<file path="src/rtl/framer_pkg.sv">
// Shared types and constants for the sample framer: frame geometry, state encoding
// and the per-index frame byte selector.
package framer_pkg;

  localparam logic [7:0] DEFAULT_HEADER = 8'hA5;
  localparam int         FRAME_LEN      = 5;
  localparam logic [2:0] LAST_IDX       = 3'(FRAME_LEN - 1);

  typedef enum logic [1:0] {
    IDLE,
    SEND,
    WAIT_ACK,
    WAIT_DONE
  } framer_state_t;

  // Byte idx of a frame; the checksum covers header, seq and both payload bytes.
  function automatic logic [7:0] frame_byte(
    input logic [2:0]  idx,
    input logic [7:0]  header,
    input logic [7:0]  seq,
    input logic [15:0] sample
  );
    logic [7:0] result;
    case (idx)
      3'd0:    result = header;
      3'd1:    result = seq;
      3'd2:    result = sample[15:8];
      3'd3:    result = sample[7:0];
      default: result = header ^ seq ^ sample[15:8] ^ sample[7:0];
    endcase
    return result;
  endfunction

endpackage

</file>
<file path="src/rtl/sample_fifo.sv">
// Single-clock FIFO with first-word-fall-through read data. A push into a full
// FIFO is accepted only when a pop happens in the same cycle.
module sample_fifo #(
  parameter int WIDTH = 16,
  parameter int DEPTH = 4
) (
  input  logic                     clk,
  input  logic                     reset,
  input  logic                     push,
  input  logic [WIDTH-1:0]         push_data,
  input  logic                     pop,
  output logic [WIDTH-1:0]         pop_data,
  output logic                     full,
  output logic                     empty,
  output logic [$clog2(DEPTH):0]   level
);

  localparam int PTR_W = $clog2(DEPTH);
  localparam int LVL_W = PTR_W + 1;

  logic [WIDTH-1:0] mem [DEPTH];
  logic [PTR_W-1:0] wr_ptr;
  logic [PTR_W-1:0] rd_ptr;
  logic             do_push;
  logic             do_pop;

  assign full     = (level == LVL_W'(DEPTH));
  assign empty    = (level == '0);
  assign do_pop   = pop && !empty;
  assign do_push  = push && (!full || do_pop);
  assign pop_data = mem[rd_ptr];

  always_ff @(posedge clk) begin
    if (do_push) begin
      mem[wr_ptr] <= push_data;
    end
  end

  // Pointers wrap naturally because DEPTH is a power of two.
  always_ff @(posedge clk) begin
    if (reset) begin
      wr_ptr <= '0;
      rd_ptr <= '0;
      level  <= '0;
    end else begin
      if (do_push) begin
        wr_ptr <= wr_ptr + PTR_W'(1);
      end
      if (do_pop) begin
        rd_ptr <= rd_ptr + PTR_W'(1);
      end
      case ({do_push, do_pop})
        2'b10:   level <= level + LVL_W'(1);
        2'b01:   level <= level - LVL_W'(1);
        default: level <= level;
      endcase
    end
  end

endmodule

</file>
<file path="src/rtl/sample_framer.sv">
// Turns averaged sensor samples into 5-byte UART frames: header, sequence number,
// sample high/low bytes and an XOR checksum, buffered through a small FIFO.
module sample_framer
  import framer_pkg::*;
#(
  parameter int         WIDTH  = 16,
  parameter int         DEPTH  = 4,
  parameter logic [7:0] HEADER = DEFAULT_HEADER
) (
  input  logic                   clk,
  input  logic                   reset,
  input  logic [WIDTH-1:0]       sample_in,
  input  logic                   sample_valid,
  input  logic                   tx_busy,
  output logic                   tx_start,
  output logic [7:0]             tx_data,
  output logic                   frame_active,
  output logic                   overflow,
  output logic [$clog2(DEPTH):0] fifo_level
);

  framer_state_t    state_q;
  framer_state_t    state_d;
  logic [WIDTH-1:0] frame_q;
  logic [2:0]       idx_q;
  logic [7:0]       seq_q;
  logic [WIDTH-1:0] fifo_data;
  logic             fifo_full;
  logic             fifo_empty;
  logic             fifo_pop;

  sample_fifo #(
    .WIDTH (WIDTH),
    .DEPTH (DEPTH)
  ) u_fifo (
    .clk       (clk),
    .reset     (reset),
    .push      (sample_valid),
    .push_data (sample_in),
    .pop       (fifo_pop),
    .pop_data  (fifo_data),
    .full      (fifo_full),
    .empty     (fifo_empty),
    .level     (fifo_level)
  );

  always_ff @(posedge clk) begin
    if (reset) begin
      state_q <= IDLE;
    end else begin
      state_q <= state_d;
    end
  end

  always_comb begin
    state_d = state_q;
    case (state_q)
      IDLE:      if (!fifo_empty) state_d = SEND;
      SEND:      state_d = WAIT_ACK;
      WAIT_ACK:  if (tx_busy) state_d = WAIT_DONE;
      WAIT_DONE: if (!tx_busy) state_d = (idx_q == LAST_IDX) ? IDLE : SEND;
      default:   state_d = IDLE;
    endcase
  end

  always_comb begin
    tx_start     = (state_q == SEND);
    frame_active = (state_q != IDLE);
    fifo_pop     = (state_q == IDLE) && !fifo_empty;
  end

  // tx_data is loaded on entry to SEND so it is stable for the whole start cycle
  // and then holds the last sent byte while the UART shifts it out.
  always_ff @(posedge clk) begin
    if (reset) begin
      frame_q  <= '0;
      idx_q    <= '0;
      seq_q    <= '0;
      tx_data  <= '0;
      overflow <= 1'b0;
    end else begin
      if (sample_valid && fifo_full && !fifo_pop) begin
        overflow <= 1'b1;
      end
      case (state_q)
        IDLE: begin
          if (!fifo_empty) begin
            frame_q <= fifo_data;
            idx_q   <= '0;
            tx_data <= HEADER;
          end
        end
        WAIT_DONE: begin
          if (!tx_busy) begin
            if (idx_q == LAST_IDX) begin
              seq_q <= seq_q + 8'd1;
            end else begin
              idx_q   <= idx_q + 3'd1;
              tx_data <= frame_byte(idx_q + 3'd1, HEADER, seq_q, frame_q);
            end
          end
        end
        default: begin
        end
      endcase
    end
  end

endmodule
</file>
<file path="config.mk">
export PLATFORM = asap7
export DESIGN_NAME = sample_framer
export DESIGN_NICKNAME = d
export VERILOG_FILES = /design/src/rtl/framer_pkg.sv /design/src/rtl/sample_fifo.sv /design/src/rtl/sample_framer.sv
export SDC_FILE = /design/constraint.sdc
export NUM_CORES = 1
export LEC_CHECK = 0
export BUFFER_PORTS_ARGS = -buffer_cell BUFx4_ASAP7_75t_R
export CAP_MARGIN = 20
export CORE_MARGIN = 1
export CORE_UTILIZATION = 35
export CORNER = TC
export CTS_CLUSTER_DIAMETER = 50
export DETAILED_ROUTE_END_ITERATION = 16
export GPL_TIMING_DRIVEN = 1
export REMOVE_ABC_BUFFERS = 1
export SYNTH_ARGS = -nofsm -noshare
export SYNTH_HDL_FRONTEND = slang
export SYNTH_SLANG_ARGS = --single-unit
</file>
<file path="constraint.sdc">
# times in ps, capacitances in fF
create_clock -name clk -period 282 [get_ports clk]
set_input_delay 56.4 -clock clk [delete_from_list [all_inputs] [get_ports clk]]
set_output_delay 56.4 -clock clk [all_outputs]
set_load 1 [all_outputs]
</file>
==> flow_summary.json, run 1 <==
{
  "htreeDepth": 3,
  "grt_pass1_vias": 4676,
  "cts.sinks": 109,
  "cts_tree": "built",
  "drive_gt1_share_pct": 37.9,
  "io_pins": 34,
  "setup_ws_ps": 2.98,
  "r2r_start": "state_q[1]",
  "final_cell_mix": "DFFHQNx1 (107), NAND2x1 (81), INVx1 (69)",
  "leakage_nw": 78.5,
  "ctsHoldBuffers": 0,
  "port_buffers": 33,
  "final_common_cell": "DFFHQNx1",
  "critical_path_required_ps": 338,
  "fin_crit_sh_pct": 98.9,
  "fillers": 1048,
  "gp_congestion": 0.545,
  "ys_ff_latch": 109,
  "clock_path_buffers": 2,
  "max_freq_mhz": 3580,
  "yosys_warnings": 1,
  "grt.overflow.total": 0,
  "routed_wl_um": 1420,
  "maxCapViolCount": 0,
  "ant_nets": 0,
  "num_rows": 54,
  "tightest_slew_ps": 110,
  "track_usage_pct": 6.11,
  "end_kind": "flip-flop",
  "fin_worst_skew_ps": 5.41,
  "diodes": 0,
  "clk_pin_slew_ps": 32,
  "power_density_nw_per_um2": 20500,
  "path_buf_inv": 1,
  "setup_violations": 0,
  "die_y_um": 16.9,
  "final_util_pct": 39.9,
  "vias": 5085,
  "slew_headroom_pct": 65.6,
  "startpoint_type": "flip-flop",
  "grt_max_degree": 33,
  "place_ws_ps": -2.48,
  "critPathArrivalTime_ps": 335,
  "cp_max_fo": 4,
  "coreArea_um2": 217,
  "syn_area_um2": 77.5,
  "crit_path_cell_trace": "BUFx3, OR3x1, OR3x2, OR4x1, XOR2x2, AND2x2",
  "avgSynthCellArea_um2": 0.128,
  "hpwlAfterDp_um": 958,
  "num-nets-final": 664,
  "hp-class": "input port to flip-flop",
  "netlist_instances": 607,
  "root_buffer": "BUFx4",
  "synth.distinct_cells": 32,
  "hold_start": "reset",
  "cts_buffers": 9,
  "crit_start": "state_q[1]",
  "layout_min_cycle_time_ps": 279,
  "critPathKind": "flip-flop to flip-flop",
  "vdd_drop_max_v": 0.00474,
  "rrSetupSlack_ps": 3,
  "clock_latency_ps": 67,
  "die_area_um2": 285,
  "maxSlewViolCount": 0,
  "drc": 0,
  "slowest_stage": "DFFHQNx1",
  "max_stage_delay_ps": 60,
  "path_delay_family": "simple AND/OR/NAND/NOR gates",
  "finalHoldViolCount": 0,
  "ys_seq_area_share_pct": 41.0,
  "drtIter0Drc": 147,
  "synthToLayoutAreaGrowth_pct": 11.5,
  "outcome": "finished clean",
  "drt-wirelength-per-cell_um": 1.87,
  "rsz0062_at_grt": "yes",
  "die_x_um": 16.9,
  "dr.pass1.iters": 4,
  "viasPerCell": 6.72,
  "grt_pass1_wl_um": 2250,
  "initial_core_util_pct": 35.8
}
[routing by layer]
metal,vias up,part of all wire [%],global-route usage (%),routed length [um]
M7,-,0,0,0
M6,0,0,0,0
M5,0,2.1,1.57,30
M4,23,6.1,1.64,86
M3,180,47,11.8,671
M2,2777,44,14.8,627
M1,2105,-,-,-
[synthesized netlist by cell type]
cell type	number	share of area [%]
AND2x2	14	1.6
AND3x1	10	1.1
AND3x2	3	0.39
AND4x1	2	0.26
AND5x1	1	0.15
AO21x1	41	4.6
AO221x1	7	1.3
AO31x2	1	0.30
AO32x1	3	0.45
AOI211x1	1	0.23
AOI21x1	2	0.30
BUFx2	22	2.1
BUFx3	18	2.0
BUFx4f	1	0.15
DFFHQNx1	109	41
INVx1	72	4.1
INVx2	1	0.075
NAND2x1	82	9.3
NOR2x1	37	4.2
NOR2x2	1	0.19
NOR3x1	1	0.21
OA211x2	63	9.5
OA21x2	44	5.8
OA31x2	1	0.28
OAI21x1	4	0.60
OR2x2	4	0.45
OR3x1	29	3.3
OR3x2	1	0.13
OR4x1	7	0.92
OR5x1	1	0.15
XNOR2x2	19	3.9
XOR2x2	5	1.0
[timing repair]
action / in CTS / in global routing
pin swaps: 0 / 5
gates resized for setup: 1 / 9
setup endpoints to repair: 1 / 25
setup buffers: 2 / 5
endpoints found under the hold margin: 0 / 0
cloned: 0 / 0
[final cells by class]
type / instances / area [um2] / share of cell area, %
Multi-Input combinational cell: 384 / 39.4 / 45.5
Sequential cell: 109 / 31.8 / 36.8
Timing Repair Buffer: 67 / 7.03 / 8.13
Inverter: 73 / 3.25 / 3.76
Tap cell: 108 / 3.15 / 3.64
Clock buffer: 14 / 1.74 / 2.01
Clock inverter: 2 / 0.146 / 0.169
[cell families (layout without fill, tap and decap cells)]
family	Yosys count	count (layout)	synth area share [%]
flops	109	109	41.0
buf+inv	114	156	8.39
simple gates	193	193	22.3
compound gates	167	167	23.4
xor+xnor	24	24	4.97
[state kept, by name, indices dropped and copies added (netlist names)]
name           count
overflow           1
u_fifo.mem        64
tx_data            8
state_q            2
u_fifo.level       3
seq_q              8
u_fifo.rd_ptr      2
u_fifo.wr_ptr      2
idx_q              3
frame_q           16
[power by group]
part	internal [W]	leakage [nW]	switching [W]
registers	0.000695	24.7	0.000102
logic	0.000417	51.5	0.000297
clock network	0.000116	2.35	0.000148
[per-stage QoR]
stage	total power, W	cells	hold WS (ps)	area [um2]	TNS, ps
after CTS	0.00176	752	7.74	85.8	0
after floorplan	0.00137	566	51.1	74.2	-5598
after detailed placement	0.00151	734	65.2	83.7	-2.48
after global routing	0.00184	757	4.97	86.5	-4.16
final	0.00177	757	8.86	86.5	0
after global placement	0.00150	734	65.6	83.7	-0.944
[worst register-to-register path, stage by stage, from the launching register on]
cell      delay (ps)
DFFHQNx1          60
BUFx3             26
OR3x1             33
OR3x2             40
OR4x1             52
XOR2x2            39
AND2x2            19
[worst paths after layout]
check,cells past startpoint,endpoint
max,6,seq_q[3]
min,2,u_fifo.level[1]
max reg2reg,6,seq_q[3]
min reg2reg,2,u_fifo.mem[3][4]
(Power assumes the default switching activity.)
==> inputs of run 2 (changes only) <==
--- a/config.mk
+++ b/config.mk
@@ -5,7 +5,7 @@
 export SDC_FILE = /design/constraint.sdc
 export NUM_CORES = 1
 export LEC_CHECK = 0
-export BUFFER_PORTS_ARGS = -buffer_cell BUFx4_ASAP7_75t_R
+export BUFFER_PORTS_ARGS = -buffer_cell BUFx2_ASAP7_75t_R
 export CAP_MARGIN = 20
 export CORE_MARGIN = 1
 export CORE_UTILIZATION = 35
==> constraint.sdc (replaced) <==
# times in ps, capacitances in fF
create_clock -name clk -period 290 [get_ports clk]
set_input_delay 58 -clock clk [delete_from_list [all_inputs] [get_ports clk]]
set_output_delay 58 -clock clk [all_outputs]
set_load 1 [all_outputs]
==> flow_summary.json, run 2 (same netlist as run 1, synthesis figures left out) <==
{
  "comb_power_share_pct": 39.3,
  "end_kind": "flip-flop",
  "outcome": "finished clean",
  "viasPerCell": 6.90,
  "leakage_nw": 73.3,
  "setup_violations": 0,
  "cts_buffers": 9,
  "hp-class": "input port to flip-flop",
  "ant_nets": 0,
  "final_common_cell": "DFFHQNx1",
  "regMostFlops": "u_fifo.mem",
  "fin_crit_sh_pct": 98.1,
  "hpwlAfterDp_um": 945,
  "power_w": 0.00167,
  "maxSlewViolCount": 0,
  "final_cell_mix": "DFFHQNx1 (107), NAND2x1 (82), INVx1 (72)",
  "die_x_um": 16.9,
  "root_buffer": "BUFx4",
  "vdd_drop_max_v": 0.00501,
  "power_switching_w": 0.000534,
  "fin_worst_skew_ps": 5.04,
  "track_usage_pct": 6.06,
  "initial_core_util_pct": 35.8,
  "maxCapViolCount": 0,
  "wl_m4_um": 102,
  "layout_min_cycle_time_ps": 284,
  "vias": 5150,
  "finalSetupTns_ps": 0,
  "rsz0062_at_grt": "no",
  "p_int_w": 0.00113,
  "drc": 0,
  "num-nets-final": 653,
  "reg_top3": "u_fifo.mem (64), frame_q (16)",
  "clock_latency_ps": 70,
  "cts.sinks": 109,
  "cts_tree": "built",
  "tightest_slew_ps": 128,
  "clock_power_share_pct": 14.5,
  "dr.pass1.iters": 4,
  "cp_max_fo": 5,
  "wl_m3_um": 652,
  "max_freq_mhz": 3520,
  "startpoint_type": "flip-flop",
  "critPathKind": "flip-flop to flip-flop",
  "swShare_pct": 32.0,
  "drtIter0Drc": 143,
  "coreArea_um2": 217,
  "m2_length_um": 601,
  "grt_max_degree": 66,
  "grt_pass1_vias": 4716,
  "htreeDepth": 3,
  "num_rows": 54,
  "drive_gt1_share_pct": 36.2,
  "critical_path_required_ps": 348,
  "io_pins": 34,
  "port_buffers": 33,
  "finalHoldViolCount": 0,
  "power_density_nw_per_um2": 19800,
  "slew_headroom_pct": 59.9,
  "final_util_pct": 38.9,
  "diodes": 0,
  "hold_slack_ps": 8.57,
  "routed_wl_um": 1390,
  "seqPwrFrac_pct": 46.3,
  "largest_register_ffs": 64,
  "grt_pass1_wl_um": 2230,
  "clock_path_buffers": 2,
  "die_y_um": 16.9,
  "grt.overflow.total": 0,
  "critPathArrivalTime_ps": 342,
  "clk_pin_slew_ps": 34,
  "drt-wirelength-per-cell_um": 1.87,
  "gp_congestion": 0.548,
  "die_area_um2": 285,
  "synthToLayoutAreaGrowth_pct": 8.61
}
==> run 2: cell types whose count changed in the layout (fill, tap and decap cells not counted), moves of 3 or more <==
cell / before / now
BUFx4: 41 / 9
BUFx3: 22 / 16
BUFx4f: 4 / 0
INVx2: 4 / 1
BUFx2: 2 / 34
BUFx6f: 11 / 6
INVx1: 69 / 72
==> run 2: stage by stage <==
step | cell area [um2] | cells | worst slack, ps
after floorplan | 74.2 | 566 | -87.8
after global placement | 81.9 | 726 | 8.16
after detailed placement | 81.9 | 726 | 2.68
after CTS | 84.0 | 744 | 5.25
after global routing | 84.2 | 746 | 0.235
final | 84.2 | 746 | 5.51
==> run 2: final timing paths <==
path | startpoint | to | slack, ps | cells past startpoint
setup / recovery | state_q[0] | seq_q[3] | 6 | 6
hold / removal | sample_in[5] | u_fifo.mem[0][5] | 9 | 2
setup reg to reg | state_q[0] | seq_q[3] | 6 | 6
hold reg to reg | u_fifo.mem[2][3] | u_fifo.mem[2][3] | 64 | 2
==> run 2: area by class of cell <==
class,instances,area [um2]
Timing Repair Buffer,56,4.88
Clock inverter,5,0.714
Clock buffer,11,1.20
Multi-Input combinational cell,384,39.2
Inverter,73,3.21
Fill cell,1061,132
Tap cell,108,3.15
Sequential cell,109,31.8
==> run 2: power groups by stage <==
stage	Combinational, W	Sequential (W)	Clock, W
after detailed placement	0.000645	0.000797	0
after global routing	0.000690	0.000781	0.000259
final	0.000655	0.000771	0.000241
after CTS	0.000654	0.000772	0.000245
after global placement	0.000638	0.000796	0
after floorplan	0.000523	0.000809	0
==> run 2: routing by layer <==
| layer | global-route usage, % | up-vias | part of all wire [%] |
|---|---|---|---|
| M4 | 1.86 | 32 | 7.3 |
| M3 | 11.8 | 211 | 47 |
| M5 | 1.70 | 0 | 2.7 |
| M7 | 0 | - | 0 |
| M6 | 0 | 0 | 0 |
| M1 | - | 2083 | - |
| M2 | 14.3 | 2824 | 43 |
==> run 2: worst max-delay path, cell delays in order, from the launching register on <==
cell and delay [ps]:
DFFHQNx1 59, BUFx3 27, OR3x1 34, OR3x2 42
OR4x1 52, XOR2x2 40, AND2x2 19
==> run 2: timing repair <==
item,4_1_cts,5_1_grt
cloned,0,0
hold buffers,0,0
setup buffers,2,2
setup endpoints to repair,10,4
gates resized for setup,0,3
